**src/rtl/ram_arbiter.sv**
```systemverilog
// Two-requester (CPU / debug) arbiter for the single-port data RAM with a debug lock mode.
// Define RAM_ARB_STARVE_EN to build the debug starvation override counter.
module ram_arbiter #(
   parameter int unsigned ADDR_W     = 7,
   parameter int unsigned DATA_W     = 8,
   parameter int unsigned STARVE_LIM = 3
) (
   input  logic              clk,
   input  logic              rst,
   input  logic              cpu_req,
   input  logic              cpu_we,
   input  logic [ADDR_W-1:0] cpu_addr,
   input  logic [DATA_W-1:0] cpu_wdata,
   output logic              cpu_gnt,
   output logic              cpu_rvalid,
   output logic [DATA_W-1:0] cpu_rdata,
   input  logic              dbg_req,
   input  logic              dbg_we,
   input  logic [ADDR_W-1:0] dbg_addr,
   input  logic [DATA_W-1:0] dbg_wdata,
   output logic              dbg_gnt,
   output logic              dbg_rvalid,
   output logic [DATA_W-1:0] dbg_rdata,
   input  logic              dbg_lock,
   output logic              dbg_lock_ack,
   output logic [ADDR_W-1:0] ram_addr,
   output logic [DATA_W-1:0] ram_data,
   output logic              ram_en,
   input  logic [DATA_W-1:0] ram_q
);

   typedef enum logic {
      SHARED = 1'b0,
      LOCKED = 1'b1
   } state_t;

   state_t state, state_nxt;
   logic   cpu_pend, dbg_pend;
   logic   starved;

`ifdef RAM_ARB_STARVE_EN
   logic [3:0] starve_cnt;

   assign starved = (starve_cnt == 4'(STARVE_LIM));

   always_ff @(posedge clk) begin
      if (!rst) begin
         starve_cnt <= '0;
      end else if (!dbg_req || dbg_gnt) begin
         starve_cnt <= '0;
      end else if (state == SHARED && !starved) begin
         starve_cnt <= starve_cnt + 4'd1;
      end
   end
`else
   // No override without the counter; STARVE_LIM is legal only from 1, so this is always 0.
   assign starved = (STARVE_LIM == 0);
`endif

   always_ff @(posedge clk) begin
      if (!rst) begin
         state <= SHARED;
      end else begin
         state <= state_nxt;
      end
   end

   always_comb begin
      state_nxt = state;
      cpu_gnt   = 1'b0;
      dbg_gnt   = 1'b0;
      ram_addr  = '0;
      ram_data  = '0;
      ram_en    = 1'b0;

      case (state)
         SHARED:  if (dbg_lock)  state_nxt = LOCKED;
         LOCKED:  if (!dbg_lock) state_nxt = SHARED;
         default: state_nxt = SHARED;
      endcase

      if (rst) begin
         if (state == LOCKED) begin
            dbg_gnt = dbg_req;
         end else if (dbg_req && (!cpu_req || starved)) begin
            dbg_gnt = 1'b1;
         end else begin
            cpu_gnt = cpu_req;
         end
      end

      if (cpu_gnt) begin
         ram_addr = cpu_addr;
         ram_data = cpu_wdata;
         ram_en   = cpu_we;
      end else if (dbg_gnt) begin
         ram_addr = dbg_addr;
         ram_data = dbg_wdata;
         ram_en   = dbg_we;
      end
   end

   assign dbg_lock_ack = (state == LOCKED);

   // Pending flag marks the cycle the RAM presents ram_q; the return is captured one edge later.
   always_ff @(posedge clk) begin
      if (!rst) begin
         cpu_pend   <= 1'b0;
         dbg_pend   <= 1'b0;
         cpu_rvalid <= 1'b0;
         dbg_rvalid <= 1'b0;
         cpu_rdata  <= '0;
         dbg_rdata  <= '0;
      end else begin
         cpu_pend   <= cpu_gnt & ~cpu_we;
         dbg_pend   <= dbg_gnt & ~dbg_we;
         cpu_rvalid <= cpu_pend;
         dbg_rvalid <= dbg_pend;
         if (cpu_pend) cpu_rdata <= ram_q;
         if (dbg_pend) dbg_rdata <= ram_q;
      end
   end

endmodule

```
**config.mk**
```make
export PLATFORM = ihp-sg13g2
export DESIGN_NAME = ram_arbiter
export DESIGN_NICKNAME = d
export VERILOG_FILES = /design/src/rtl/ram_arbiter.sv
export SDC_FILE = /design/constraint.sdc
export NUM_CORES = 1
export LEC_CHECK = 0
export ABC_AREA = 1
export BUFFER_PORTS_ARGS = -buffer_cell sg13g2_buf_2
export CORE_MARGIN = 24
export CORE_UTILIZATION = 48
export DETAILED_ROUTE_END_ITERATION = 16
export HOLD_SLACK_MARGIN = 0.15
export PLACE_DENSITY = 0.84
export SYNTH_ARGS = -nofsm -noshare
export SYNTH_HDL_FRONTEND = slang
export SYNTH_SLANG_ARGS = --single-unit
export TNS_END_PERCENT = 30
```
**constraint.sdc**
```tcl
create_clock -name clk -period 0.96 [get_ports clk]
set_input_delay 0.144 -clock clk [delete_from_list [all_inputs] [get_ports clk]]
set_output_delay 0.144 -clock clk [all_outputs]
set_load 0.005 [all_outputs]
```
**ihp-sg13g2_excerpts/config.mk**
```make
# Some lines of ihp-sg13g2/config.mk
# A value set with ?= is a default, which the design's own settings replace.
export DONT_USE_CELLS += \
sg13g2_lgcp_1 \
sg13g2_sighold \
sg13g2_slgcp_1 \
sg13g2_dfrbp_2
export IO_PLACER_V ?= Metal2
export IO_PLACER_H ?= Metal3
export CORE_MARGIN ?= 17.5
export PLACE_DENSITY ?= 0.65
export MIN_ROUTING_LAYER    ?= Metal2
export MAX_ROUTING_LAYER    ?= Metal5
```
**ihp-sg13g2_excerpts/tech.lef**
```lef
# Some lines of ihp-sg13g2/lef/sg13g2_tech.lef
LAYER Metal1
  TYPE ROUTING ;
  DIRECTION HORIZONTAL ;
  PITCH 0.42 ;
  WIDTH 0.16 ;
END Metal1
LAYER Metal2
  TYPE ROUTING ;
  DIRECTION VERTICAL ;
  PITCH 0.48 ;
  WIDTH 0.20 ;
END Metal2
LAYER Metal3
  TYPE ROUTING ;
  DIRECTION HORIZONTAL ;
  PITCH 0.42 ;
  WIDTH 0.20 ;
END Metal3
LAYER Metal4
  TYPE ROUTING ;
  DIRECTION VERTICAL ;
  PITCH 0.48 ;
  WIDTH 0.20 ;
END Metal4
LAYER Metal5
  TYPE ROUTING ;
  DIRECTION HORIZONTAL ;
  PITCH 0.42 ;
  WIDTH 0.20 ;
END Metal5
# Some lines of ihp-sg13g2/lef/sg13g2_stdcell.lef
SITE CoreSite
  CLASS CORE ;
  SIZE 0.48 BY 3.78 ;
END CoreSite
```
**ihp-sg13g2_excerpts/setRC.tcl**
```tcl
# Some lines of ihp-sg13g2/setRC.tcl
# kohm/um and pF/um, for estimates until the routed wires are extracted.
set_layer_rc -layer Metal2 -resistance 2.53519E-03 -capacitance 1.69121E-04
set_layer_rc -layer Metal3 -resistance 1.54329E-03 -capacitance 1.82832E-04
set_layer_rc -layer Metal4 -resistance 6.31424E-04 -capacitance 1.66454E-04
set_layer_rc -layer Metal5 -resistance 6.84051E-04 -capacitance 8.57431E-05
set_wire_rc -signal -resistance 2.07259E-03 -capacitance 1.73072E-04
set_wire_rc -clock -resistance 2.48603E-03 -capacitance 1.44812E-04
```
**ihp-sg13g2_excerpts/cells.lib**
```liberty
/* Parts of the Liberty data used for synthesis and timing (excerpt, values as in the source). It
   holds, for a selection of cell families, the type with the most instances after synthesis (run
   1). It also covers part of the worst setup path after layout (run 1). Delay tables are given for
   some arcs of that path, cut to the rows and columns near its slews and loads. Further tables are
   examples, with their first few index points only. Everything else is left out. */
/* ihp-sg13g2/lib/sg13g2_stdcell_typ_1p20V_25C.lib */
library (sg13g2_stdcell_typ_1p20V_25C) {
  delay_model : table_lookup;
  capacitive_load_unit (1,pf);
  leakage_power_unit : "1pW";
  time_unit : "1ns";
  voltage_unit : "1V";
  nom_temperature : 25;
  nom_voltage : 1.2;
  operating_conditions (sg13g2_stdcell_typ_1p20V_25C) {
    process : 1;
    temperature : 25;
    voltage : 1.2;
  }
  power_lut_template (POWER_7x7ds1) {
    variable_1 : input_transition_time;
    variable_2 : total_output_net_capacitance;
  }
  lu_table_template (TIMING_DELAY_7x7ds1) {
    variable_1 : input_net_transition;
    variable_2 : total_output_net_capacitance;
  }
  power_lut_template (passive_POWER_7x1ds1) {
    variable_1 : input_transition_time;
  }
  cell (sg13g2_a21oi_1) {
    area : 9.072;
    cell_leakage_power : 114.477;
    pin (Y) {
      direction : "output";
      function : "!((A1*A2)+B1)";
      max_capacitance : 0.3;
    }
    pin (A1) {
      direction : "input";
      capacitance : 0.00301392;
    }
    pin (A2) {
      direction : "input";
      capacitance : 0.00304949;
    }
    pin (B1) {
      direction : "input";
      capacitance : 0.00287829;
    }
  }
  cell (sg13g2_buf_2) {
    area : 9.072;
    pin (X) {
      direction : "output";
      function : "A";
      max_capacitance : 0.6;
      timing () {
        related_pin : "A";
        timing_sense : positive_unate;
        timing_type : combinational;
        cell_rise (TIMING_DELAY_7x7ds1) {
          index_1 ("0.0186, 0.0966, 0.174");
          index_2 ("0.001, 0.0468");
          values ( \
            "0.0560683, 0.126202", \
            "0.0935084, 0.164723", \
            "0.117733, 0.190429" \
          );
        }
      }
    }
    pin (A) {
      direction : "input";
      capacitance : 0.00261926;
    }
  }
  cell (sg13g2_dfrbpq_1) {
    area : 48.9888;
    cell_leakage_power : 510.516;
    pin (Q) {
      direction : "output";
      function : "IQ";
      max_capacitance : 0.3;
    }
    pin (CLK) {
      direction : "input";
      capacitance : 0.00276968;
      internal_power () {
        rise_power (passive_POWER_7x1ds1) {
          index_1 ("0.0186, 0.0966");
          values ( \
            "0.0110468, 0.0106605" \
          );
        }
      }
    }
    pin (D) {
      direction : "input";
      capacitance : 0.00141962;
    }
    pin (RESET_B) {
      direction : "input";
      capacitance : 0.00508666;
    }
    ff (IQ,IQN) {
      clear : "RESET_B'";
      clocked_on : "CLK";
      next_state : "D";
    }
  }
  cell (sg13g2_dfrbpq_2) {
    area : 50.8032;
    pin (Q) {
      direction : "output";
      function : "IQ";
      max_capacitance : 0.6;
      timing () {
        related_pin : "CLK";
        timing_sense : non_unate;
        timing_type : rising_edge;
        cell_rise (TIMING_DELAY_7x7ds1) {
          index_1 ("0.0186, 0.0966");
          index_2 ("0.001, 0.0468");
          values ( \
            "0.167479, 0.239245", \
            "0.205028, 0.276785" \
          );
        }
      }
    }
    pin (CLK) {
      direction : "input";
      capacitance : 0.00277906;
    }
    pin (D) {
      direction : "input";
      capacitance : 0.00142328;
    }
    pin (RESET_B) {
      direction : "input";
      capacitance : 0.00513072;
    }
    ff (IQ,IQN) {
      clear : "RESET_B'";
      clocked_on : "CLK";
      next_state : "D";
    }
  }
  cell (sg13g2_inv_1) {
    area : 5.4432;
    pin (Y) {
      direction : "output";
      function : "!(A)";
      max_capacitance : 0.3;
      timing () {
        related_pin : "A";
        timing_sense : negative_unate;
        timing_type : combinational;
        cell_fall (TIMING_DELAY_7x7ds1) {
          index_1 ("0.0186, 0.0966");
          index_2 ("0.001, 0.0234, 0.039");
          values ( \
            "0.0198838, 0.0721482, 0.106608", \
            "0.0396842, 0.11785, 0.155482" \
          );
        }
      }
    }
    pin (A) {
      direction : "input";
      capacitance : 0.00286745;
    }
  }
  cell (sg13g2_nand2_1) {
    area : 7.2576;
    pin (Y) {
      direction : "output";
      function : "!(A*B)";
      max_capacitance : 0.3;
      timing () {
        related_pin : "B";
        timing_sense : negative_unate;
        timing_type : combinational;
        cell_rise (TIMING_DELAY_7x7ds1) {
          index_1 ("0.0186, 0.0966");
          index_2 ("0.001, 0.0234");
          values ( \
            "0.0264791, 0.090237", \
            "0.0522366, 0.133473" \
          );
        }
      }
    }
    pin (A) {
      direction : "input";
      capacitance : 0.00288593;
    }
    pin (B) {
      direction : "input";
      capacitance : 0.00297812;
    }
  }
  cell (sg13g2_nand2_2) {
    area : 10.8864;
    pin (Y) {
      direction : "output";
      function : "!(A*B)";
      max_capacitance : 0.6;
      timing () {
        related_pin : "A";
        timing_sense : negative_unate;
        timing_type : combinational;
        cell_rise (TIMING_DELAY_7x7ds1) {
          index_1 ("0.0186, 0.0966");
          index_2 ("0.001, 0.0468");
          values ( \
            "0.0204448, 0.0866931", \
            "0.0389719, 0.129352" \
          );
        }
      }
    }
    pin (A) {
      direction : "input";
      capacitance : 0.00559162;
    }
    pin (B) {
      direction : "input";
      capacitance : 0.00571313;
    }
  }
  cell (sg13g2_nand3_1) {
    area : 9.072;
    cell_leakage_power : 87.1848;
    pin (Y) {
      direction : "output";
      function : "!(A*B*C)";
      max_capacitance : 0.3;
      timing () {
        related_pin : "B";
        timing_sense : negative_unate;
        timing_type : combinational;
        cell_fall (TIMING_DELAY_7x7ds1) {
          index_1 ("0.0186, 0.0966, 0.174");
          index_2 ("0.001, 0.0234");
          values ( \
            "0.0533148, 0.188643", \
            "0.0793009, 0.223065", \
            "0.0964369, 0.254611" \
          );
        }
      }
      internal_power () {
        related_pin : "C";
        rise_power (POWER_7x7ds1) {
          index_1 ("0.0186, 0.0966, 0.174");
          index_2 ("0.001, 0.0234");
          values ( \
            "0.00232837, 0.00234017", \
            "0.00211818, 0.00223454", \
            "0.00217747, 0.0021787" \
          );
        }
      }
    }
    pin (A) {
      direction : "input";
      capacitance : 0.00287977;
    }
    pin (B) {
      direction : "input";
      capacitance : 0.00300949;
    }
    pin (C) {
      direction : "input";
      capacitance : 0.00297917;
    }
  }
  cell (sg13g2_o21ai_1) {
    area : 9.072;
    cell_leakage_power : 126.64;
    pin (Y) {
      direction : "output";
      function : "!((A1+A2)*B1)";
      max_capacitance : 0.3;
    }
    pin (A1) {
      direction : "input";
      capacitance : 0.00337155;
    }
    pin (A2) {
      direction : "input";
      capacitance : 0.0033406;
    }
    pin (B1) {
      direction : "input";
      capacitance : 0.00320963;
    }
  }
}
```
**Use of the excerpt's cells after synthesis (run 1)**

Instances and area:

| cell type | count | area (µm²) |
|---|---|---|
| nand3_1 | 32 | 290.3 |
| dfrbpq_1 | 21 | 1028.8 |
| nand2_1 | 21 | 152.4 |
| a21oi_1 | 16 | 145.2 |
| o21ai_1 | 16 | 145.2 |
| inv_1 | 14 | 76.2 |
| buf_2 | 3 | 27.2 |
| nand2_2 | 2 | 21.8 |
| types not in the excerpt (6) | 14 | 215.9 |
| all cells | 139 | 2102.9 |

**Cell delays on the worst setup path of the routed design (run 1)**

Extracted parasitics: loads include the wires, and delays are computed at the effective capacitance, not at the whole load.

- Path type: flip-flop to output port
- Launch clock arrival: 0.1969 ns

Arcs:

| cell type | timing arc | transitions | wire delay to the input (ns) | input transition (ns) | load (pF) | arc delay (ns) | arrival at the output (ns) |
|---|---|---|---|---|---|---|---|
| dfrbpq_2 | CLK -> Q | rise -> rise | 0.0000 | 0.0655 | 0.0150 | 0.2120 | 0.4088 |
| inv_1 | A -> Y | rise -> fall | 0.0002 | 0.0437 | 0.0063 | 0.0406 | 0.4495 |
| nand2_2 | A -> Y | fall -> rise | 0.0001 | 0.0294 | 0.0252 | 0.0595 | 0.5091 |
| buf_2 | A -> X | rise -> rise | 0.0002 | 0.0653 | 0.0135 | 0.0978 | 0.6071 |
| nand3_1 | B -> Y | rise -> fall | 0.0001 | 0.0395 | 0.0065 | 0.0942 | 0.7013 |
| nand2_1 | B -> Y | fall -> rise | 0.0001 | 0.0790 | 0.0047 | 0.0592 | 0.7606 |
| buf_2 | A -> X | rise -> rise | 0.0000 | 0.0432 | 0.0095 | 0.0809 | 0.8415 |

- Arrival: 0.8416 ns
- Required time: 0.8160 ns
- Slack: -0.0256 ns

==> results.py, run 1 <==
metrics = {
    "worst_setup_path": {
        "cp-end-kind": "output pin",
        "slowest_delay_ps": 210,
        "arrival_ps": 840,
        "cpMostUsedCell": "buf_2",
        "path_class": "flop to output pin",
        "crit_chain": "inv_1, nand2_2, buf_2, nand3_1, nand2_1, buf_2",
        "cpLargestDelayFamily": "buffers and inverters",
        "cp_slowest_cell": "dfrbpq_2",
        "worst_setup_path_start_kind": "flop",
        "cp_num_buf_inv": 3,
        "worstPathRequired_ps": 820,
        "cp_max_fo": 4,
    },
    "sta": {
        "slew_viol_final": 0,
        "max_slew_margin_pct": 93.06,
        "tightestPinTransition_ps": 174.1,
        "hold_viol": 0,
        "layout_setup_ws_ps": -25.65,
        "rsz0062_at_grt": "yes",
        "drv_fanout": 0,
        "period_share_pct": 102.7,
        "fin_crit_ps": 985.7,
        "fmax_mhz": 1015,
        "fin_worst_skew_ps": 1.633,
        "setup_viol": 10,
    },
    "cts": {
        "cts_buffer_depth": 2,
        "htreeDepth": 2,
        "cts_root_buf": "buf_2",
        "insertion_delay_ps": 200,
        "clkSinkCount": 21,
        "clk_pin_slew_ps": 70,
        "cts_tree": "done",
        "cts_buffers": 5,
    },
    "layout": {
        "antenna_cells": 0,
        "syn2layout_area_growth_pct": 53.75,
        "fin_area_sq_um": 3233,
        "utilization_pct": 81.30,
        "drive_gt1_share_pct": 37.17,
        "final_nets": 313,
    },
    "yosys": {
        "avgSynthCellArea_sq_um": 15.13,
        "yosysTopAreaCellShare_pct": 48.92,
        "synth_cells": 139,
        "syn_area_sq_um": 2103,
        "ys_top_cells_by_area": "dfrbpq_1 49%, nand3_1 14%, nand2_1 7.2%, a21oi_1 6.9%, o21ai_1 6.9%",
        "yosys.area.top_type": "dfrbpq_1",
        "synth-seq-cells": 21,
        "yosys_warnings": 1,
        "ys_types": 14,
        "ys_seq_area_share_pct": 48.92,
    },
    "grt": {
        "antenna_found_initial": 0,
        "grt_pass1_vias": 1391,
        "grt_first_pass_wirelength_microns": 9417,
        "grtUsageTotal_pct": 6.889,
        "grt-ovfl-total": 0,
        "grt_max_degree": 9,
    },
    "pwr": {
        "peakVddDrop_mv": 6.319,
        "total_power_w": 0.001833,
        "powerDensity_nw_per_um2": 566.8,
        "p_leak_nw": 72.64,
    },
    "floorplanning": {
        "row_count": 16,
        "die_w_microns": 114.2,
        "core_region_area_sq_um": 3977,
        "start_util_pct": 52.87,
        "die-area_sq_um": 13040,
        "nWellTaps": 0,
        "die_h_microns": 114.2,
        "pin_count": 82,
    },
    "place": {
        "post-place-ws_ps": 80.30,
        "place_congestion": 0.5746,
        "placedInstanceArea_sq_um": 2952,
        "dp_hpwl_microns": 5250,
        "numPortBuffers": 81,
    },
    "routing": {
        "dr.pass1.iters": 4,
        "drc": 0,
        "metal2_length_microns": 3342,
        "ant_nets": 0,
        "wl_metal3_microns": 2975,
        "wl_metal4_microns": 197,
        "avgViaCountPerCell": 5.015,
        "vias": 1349,
        "top_layer_used": "Metal4",
        "wire_per_inst_microns": 24.22,
        "drt-total-wl_microns": 6515,
        "drt-initial-drc-count": 73,
    },
    "worst_hold_path": {
        "min_path_type": "input pin to flop",
    },
    "outcome": {
        "outcome": "finished with violations",
        "violations": "negative setup slack",
    },
    "run": {
        "drv_cap": 0,
    },
}
worst reg2reg max path: stages, from the launching register on:
cell and delay [ps]:
dfrbpq_1 260, buf_1 200, o21ai_1 120, a21oi_1 80
timing repair:
item	4_1_cts	5_1_grt
resized for setup	7	1
hold endpoints to repair	19	0
setup buffers	2	0
cloned	0	0
pin swaps	6	0
hold buffers	11	0
setup endpoints to repair	16	18
flip-flops by register name, indices dropped and copies added, names as in the netlist:
name          flops
dbg_rdata         8
cpu_rdata         8
cpu_rvalid        1
cpu_pend          1
dbg_rvalid        1
dbg_lock_ack      1
dbg_pend          1
synth_stat cells:
| master | n |
|---|---|
| buf_4 | 3 |
| a21oi_1 | 16 |
| dfrbpq_1 | 21 |
| nand2_2 | 2 |
| nand3_1 | 32 |
| inv_1 | 14 |
| nor2_2 | 1 |
| inv_4 | 2 |
| o21ai_1 | 16 |
| buf_8 | 5 |
| nor2_1 | 2 |
| tiehi | 1 |
| nand2_1 | 21 |
| buf_2 | 3 |
path summary, 6_finish.rpt:
check | start | to | slack [ps] | depth (start not counted)
setup reg to reg | cpu_pend | cpu_rdata[1] | 190 | 3
hold reg to reg | cpu_rdata[7] | cpu_rdata[7] | 330 | 2
setup / recovery | dbg_lock_ack | ram_data[1] | -30 | 6
hold / removal | rst | cpu_pend | 240 | 4
power breakdown:
part | total, W | internal, W | switching, W
registers | 0.00123 | 0.00122 | 0.0000132
clock network | 0.000313 | 0.000114 | 0.000199
logic | 0.000290 | 0.000156 | 0.000135
stage by stage:
stage | cells | hold WS (ps) | setup TNS (ps)
global route | 269 | 253.7 | -1781
CTS | 269 | 236.0 | -106.8
detailed placement | 248 | 273.3 | 0
floorplan | 159 | 199.9 | 0
finish | 269 | 242.9 | -120.7
global placement | 248 | 275.0 | 0
per-layer routing:
metal / track usage, % / vias up
Metal1: - / 711
Metal5: 0 / -
Metal2: 17.22 / 600
Metal3: 11.06 / 38
Metal4: 0 / 0
logic make-up after synthesis:
kind of cell,Yosys count,share of synthesized area [%]
compound gates,32,13.81
buf+inv,27,13.63
flops,21,48.92
other cells,1,0.3451
simple gates,58,23.30
final cells by class:
type                            instances  area (sq um)
Sequential cell                        21          1031
Tie cell                               21         152.4
Timing Repair Buffer                  113          1110
Multi-Input combinational cell         90         780.2
Fill cell                             167         743.9
Clock buffer                            5         45.36
Clock inverter                          3         16.33
Inverter                               16         97.98
cell usage in the layout, fill, tap and decap left out:
cell type,n
nand2_1,21
inv_1,17
nor2_2,1
dfrbpq_1,20
a21oi_1,16
nand2_2,2
buf_1,13
buf_2,92
tiehi,21
dfrbpq_2,1
inv_4,2
buf_8,2
dlygate4sd3_1,11
nor2_1,2
o21ai_1,16
nand3_1,32
(Power assumes the default switching activity.)
==> inputs of run 2 (changes only) <==
==> constraint.sdc (replaced) <==
create_clock -name clk -period 1.25 [get_ports clk]
set_input_delay 0.25 -clock clk [delete_from_list [all_inputs] [get_ports clk]]
set_output_delay 0.25 -clock clk [all_outputs]
set_load 0.005 [all_outputs]
==> run 2 against run 1 <==
The flow now finishes without violations. Sequential share of layout area up 2.3 points. Sequential power is 23% lower. Combinational power is 34% lower. Critical path depth is the same. Die area unchanged. Wire length decreased by 8.6%. Setup slack improved by 140 ps. Register-to-register slack gained 310 ps. Non-clock buffer count is 12 lower. Critical path type unchanged. Critical endpoint is now ram_data[0].
==> results.py, run 2 (same netlist as run 1, synthesis figures left out) <==
metrics = {
    "worst_hold_path": {
        "min_to": "dbg_pend",
        "whs_path_depth": 2,
        "min-delay-start": "dbg_we",
        "min_path_type": "input pin to flop",
    },
    "place": {
        "dp_hpwl_microns": 5100,
        "place_congestion": 0.5786,
        "numPortBuffers": 81,
    },
    "floorplanning": {
        "nWellTaps": 0,
        "start_util_pct": 52.87,
        "row_count": 16,
        "die_h_microns": 114.2,
        "die-area_sq_um": 13040,
        "core_region_area_sq_um": 3977,
        "pin_count": 82,
        "die_w_microns": 114.2,
    },
    "grt": {
        "grtUsageTotal_pct": 6.212,
        "grt_max_degree": 9,
        "antenna_found_initial": 0,
        "grt-ovfl-total": 0,
        "grt_pass1_vias": 1305,
        "grt_first_pass_wirelength_microns": 8589,
    },
    "worst_setup_path": {
        "cp_num_buf_inv": 3,
        "ff2ff_setup_slack_ps": 500,
        "crit_chain": "inv_1, nand2_2, buf_1, nand3_1, nand2_1, buf_2",
        "worstReg2RegEnd": "dbg_rdata[6]",
        "path_class": "flop to output pin",
        "slowest_delay_ps": 210,
        "cp-end-kind": "output pin",
        "r2r_cells": 3,
        "arrival_ps": 880,
        "worst_setup_path_start_kind": "flop",
        "worstPathRequired_ps": 1000,
        "cp_slowest_cell": "dfrbpq_1",
        "r2r_start": "dbg_pend",
        "cpLargestDelayFamily": "buffers and inverters",
        "cp_max_fo": 7,
    },
    "routing": {
        "avgViaCountPerCell": 4.875,
        "drt-total-wl_microns": 5957,
        "wire_per_inst_microns": 23.18,
        "dr.pass1.iters": 4,
        "vias": 1253,
        "ant_nets": 0,
        "drc": 0,
        "drt-initial-drc-count": 98,
    },
    "sta": {
        "drv_fanout": 0,
        "rsz0062_at_grt": "no",
        "max_slew_margin_pct": 93.75,
        "setup_viol": 0,
        "slew_viol_final": 0,
        "fin_worst_skew_ps": 2.963,
        "period_share_pct": 90.76,
        "fin_hold_ws_ps": 175.2,
        "fin_crit_ps": 1134,
        "fmax_mhz": 881.5,
        "tns_ps": 0,
        "tightestPinTransition_ps": 156.7,
        "hold_viol": 0,
    },
    "layout": {
        "mostFrequentLayoutCells": "87 x buf_2, 32 x nand3_1, 21 x nand2_1, 21 x dfrbpq_1, 21 x tiehi",
        "fill_cells": 204,
        "final_common_cell": "buf_2",
        "utilization_pct": 75.68,
        "drive_gt1_share_pct": 36.19,
        "syn2layout_area_growth_pct": 43.14,
        "top_regs": "cpu_rdata x8, dbg_rdata x8",
        "antenna_cells": 0,
        "final_nets": 301,
    },
    "run": {
        "drv_cap": 0,
    },
    "cts": {
        "cts_buffer_depth": 2,
        "clkSinkCount": 21,
        "clk_pin_slew_ps": 60,
        "insertion_delay_ps": 200,
        "cts_tree": "done",
        "cts_buffers": 5,
        "htreeDepth": 2,
        "cts_root_buf": "buf_2",
    },
    "pwr": {
        "powerDensity_nw_per_um2": 454.5,
        "p_leak_nw": 76.26,
        "peakVddDrop_mv": 7.175,
    },
    "outcome": {
        "outcome": "complete, no violations",
    },
}
[run 2: cell types whose count changed in the layout (fill, tap and decap cells not counted), sizes merged]
cell         before  now
dlygate4sd3      11    0
buf             107  106
[run 2: per-layer routing]
metal | vias up | global-route usage [%] | wire [microns]
Metal5 | - | 0 | 0
Metal4 | 0 | 0 | 72
Metal3 | 28 | 10.60 | 2859
Metal2 | 539 | 14.70 | 3024
Metal1 | 686 | - | -
[run 2: final cells by class]
| cell class | instances | area (sq um) | area share [%] |
|---|---|---|---|
| tie | 21 | 152.4 | 5.063 |
| timing repair buffer | 101 | 889.1 | 29.54 |
| clock buffer | 5 | 45.36 | 1.507 |
| sequential | 21 | 1029 | 34.18 |
| inverter | 16 | 97.98 | 3.255 |
| multi-input combinational | 90 | 780.2 | 25.92 |
| clock inverter | 3 | 16.33 | 0.5425 |
[run 2: how the worst max path moves through the flow]
stage	start	to	slack (ps)	cells past startpoint
6_report	dbg_lock_ack	ram_data[0]	120	6
2_1_floorplan	cpu_req	ram_addr[0]	400	5
4_1_cts	dbg_lock_ack	ram_addr[2]	50	6
3_5_place_dp	cpu_req	ram_addr[4]	140	7
5_1_grt	dbg_lock_ack	ram_data[0]	1	6
3_3_place_gp	cpu_req	ram_data[5]	150	7
[run 2: what timing repair did]
item                                    in CTS  in global routing
hold buffers                                 0                  0
resized for setup                            0                  2
setup buffers                                0                  4
endpoints found under the setup margin       0                  9
[run 2: worst reg2reg max path, stage by stage (launching register included)]
cell      delay [ps]
dfrbpq_1         260
buf_1            190
o21ai_1          100
a21oi_1           70
[run 2: stage by stage]
| step | setup slack [ps] | instances | total power [W] | cell area, sq um |
|---|---|---|---|---|
| floorplan | 395.7 | 159 | 0.001049 | 2248 |
| global placement | 146.5 | 245 | 0.001139 | 2912 |
| detailed placement | 141.2 | 245 | 0.001144 | 2912 |
| CTS | 46.95 | 253 | 0.001370 | 2974 |
| global route | 0.9593 | 257 | 0.001424 | 3010 |
| finish | 115.5 | 257 | 0.001368 | 3010 |
[run 2: where the power goes]
| group | switching [W] | internal, W | total (W) |
|---|---|---|---|
| logic | 0.0000960 | 0.0000938 | 0.000190 |
| registers | 0.0000101 | 0.000934 | 0.000944 |
| clock network | 0.000147 | 0.0000872 | 0.000234 |
| total | 0.000253 | 0.00111 | 0.00137 |
==> inputs of run 3 (changes only) <==
CORE_MARGIN = unset   (was 24)
CORE_UTILIZATION = 34   (was 48)
PLACE_DENSITY = 0.62   (was 0.84)
==> run 3 against run 2 <==
Global-route usage down 0.76 points. Clock skew down 2.1 ps. Power up 5.5%. Sequential share of layout area down 0.18 points. First-iteration DRC count down 47%. Final area up 0.54%. Combinational power down 2%. Wire length down 11%. Die area down 0.95%. Sequential power up 0.6%. Via count down 4.9%. Critical path type unchanged.
==> results.py, run 3 (same netlist as run 1, synthesis figures left out) <==
metrics = {
    "routing": {
        "vias": 1192,
        "wire_per_inst_microns": 20.86,
        "drc": 0,
        "avgViaCountPerCell": 4.693,
        "ant_nets": 0,
        "drt-total-wl_microns": 5299,
        "dr.pass1.iters": 4,
        "drt-initial-drc-count": 52,
    },
    "worst_setup_path": {
        "worstPathRequired_ps": 1000,
        "worst_setup_path_start_kind": "flop",
        "cp-end-kind": "output pin",
        "r2r_start": "cpu_pend",
        "cp_num_buf_inv": 3,
        "arrival_ps": 910,
        "slowest_delay_ps": 200,
        "crit_chain": "inv_1, nand2_2, buf_1, nand3_1, nand2_1, buf_2",
        "cp_max_fo": 8,
        "r2r_cells": 3,
        "cpLargestDelayFamily": "buffers and inverters",
        "ff2ff_setup_slack_ps": 500,
        "path_class": "flop to output pin",
        "worstReg2RegEnd": "cpu_rdata[3]",
        "cp_slowest_cell": "dfrbpq_1",
    },
    "place": {
        "numPortBuffers": 81,
        "place_congestion": 0.4941,
        "post-place-ws_ps": 174.2,
        "dp_hpwl_microns": 4467,
    },
    "sta": {
        "tns_ps": 0,
        "fmax_mhz": 862.5,
        "layout_setup_ws_ps": 90.55,
        "setup_viol": 0,
        "slew_viol_final": 0,
        "drv_fanout": 0,
        "tightestPinTransition_ps": 161.1,
        "fin_worst_skew_ps": 0.8672,
        "fin_hold_ws_ps": 186.4,
        "period_share_pct": 92.76,
        "rsz0062_at_grt": "no",
        "hold_viol": 0,
        "fin_crit_ps": 1159,
        "max_slew_margin_pct": 93.57,
    },
    "pwr": {
        "peakVddDrop_mv": 14.05,
        "total_power_w": 0.001443,
        "p_leak_nw": 197.0,
        "powerDensity_nw_per_um2": 476.7,
    },
    "floorplanning": {
        "die_h_microns": 113.6,
        "pin_count": 82,
        "nWellTaps": 0,
        "core_region_area_sq_um": 5915,
        "die-area_sq_um": 12920,
        "start_util_pct": 35.55,
        "die_w_microns": 113.6,
        "row_count": 20,
    },
    "layout": {
        "top_regs": "cpu_rdata x8, dbg_rdata x8",
        "final_nets": 298,
        "fill_cells": 352,
        "final_common_cell": "buf_2",
        "mostFrequentLayoutCells": "83 x buf_2, 32 x nand3_1, 21 x nand2_1, 21 x dfrbpq_1, 21 x tiehi",
        "antenna_cells": 0,
        "drive_gt1_share_pct": 37.01,
        "syn2layout_area_growth_pct": 43.92,
    },
    "worst_hold_path": {
        "whs_path_depth": 2,
        "min_path_type": "input pin to flop",
        "min_to": "cpu_pend",
        "min-delay-start": "cpu_we",
    },
    "cts": {
        "hold_buffers": 0,
        "htreeDepth": 2,
        "cts_buffers": 5,
        "cts_root_buf": "buf_4",
        "clkSinkCount": 21,
        "insertion_delay_ps": 190,
        "clk_pin_slew_ps": 40,
        "cts_tree": "done",
        "cts_setup_buffers": 0,
        "ctsResizeCount": 0,
        "cts_buffer_depth": 2,
    },
    "grt": {
        "antenna_found_initial": 0,
        "grtUsagemetal4_pct": 0,
        "metal2_usage_pct": 11.44,
        "grtUsageTotal_pct": 5.455,
        "grt_use_metal3_pct": 10.42,
        "grt_first_pass_wirelength_microns": 7531,
        "grt-ovfl-total": 0,
        "busiest_layer": "Metal2",
        "grt_max_degree": 9,
        "grt_pass1_vias": 1223,
    },
    "outcome": {
        "outcome": "complete, no violations",
    },
    "run": {
        "drv_cap": 0,
    },
}
==> run 3: metrics by stage <==
stage | area [sq um] | utilization, % | instances
after floorplan | 2248 | - | 159
after CTS | 3026 | 51.17 | 254
final | 3026 | 51.17 | 254
after global routing | 3026 | 51.17 | 254
after detailed placement | 2938 | 49.66 | 246
after global placement | 2938 | 49.66 | 246
==> run 3: how the worst max path moves through the flow <==
| stage | cells after the start | to | startpoint |
|---|---|---|---|
| after floorplan | 5 | ram_addr[0] | cpu_req |
| after global placement | 7 | ram_data[5] | cpu_req |
| after detailed placement | 7 | ram_data[5] | cpu_req |
| after CTS | 6 | ram_addr[5] | dbg_lock_ack |
| after global routing | 6 | ram_data[6] | dbg_lock_ack |
| final | 6 | ram_addr[2] | dbg_lock_ack |
==> run 3: per-layer routing <==
metal   share of wire (%)  wire length, microns
Metal2                 44                  2335
Metal4               0.28                    15
Metal5                  0                     0
Metal3                 56                  2948
==> run 3: layout make-up <==
| class | instances | area (sq um) | share of cell area, % |
|---|---|---|---|
| multi-input combinational | 90 | 780.2 | 25.78 |
| sequential | 21 | 1029 | 33.99 |
| tie | 21 | 152.4 | 5.036 |
| clock buffer | 5 | 72.58 | 2.398 |
| clock inverter | 3 | 16.33 | 0.5396 |
| timing repair buffer | 98 | 878.2 | 29.02 |
| inverter | 16 | 97.98 | 3.237 |
==> run 3: power breakdown <==
part / total, W / internal, W / switching, W
Sequential: 0.000950 / 0.000940 / 0.0000104
Clock: 0.000307 / 0.000155 / 0.000152
Combinational: 0.000186 / 0.0000941 / 0.0000914
Total: 0.00144 / 0.00119 / 0.000254
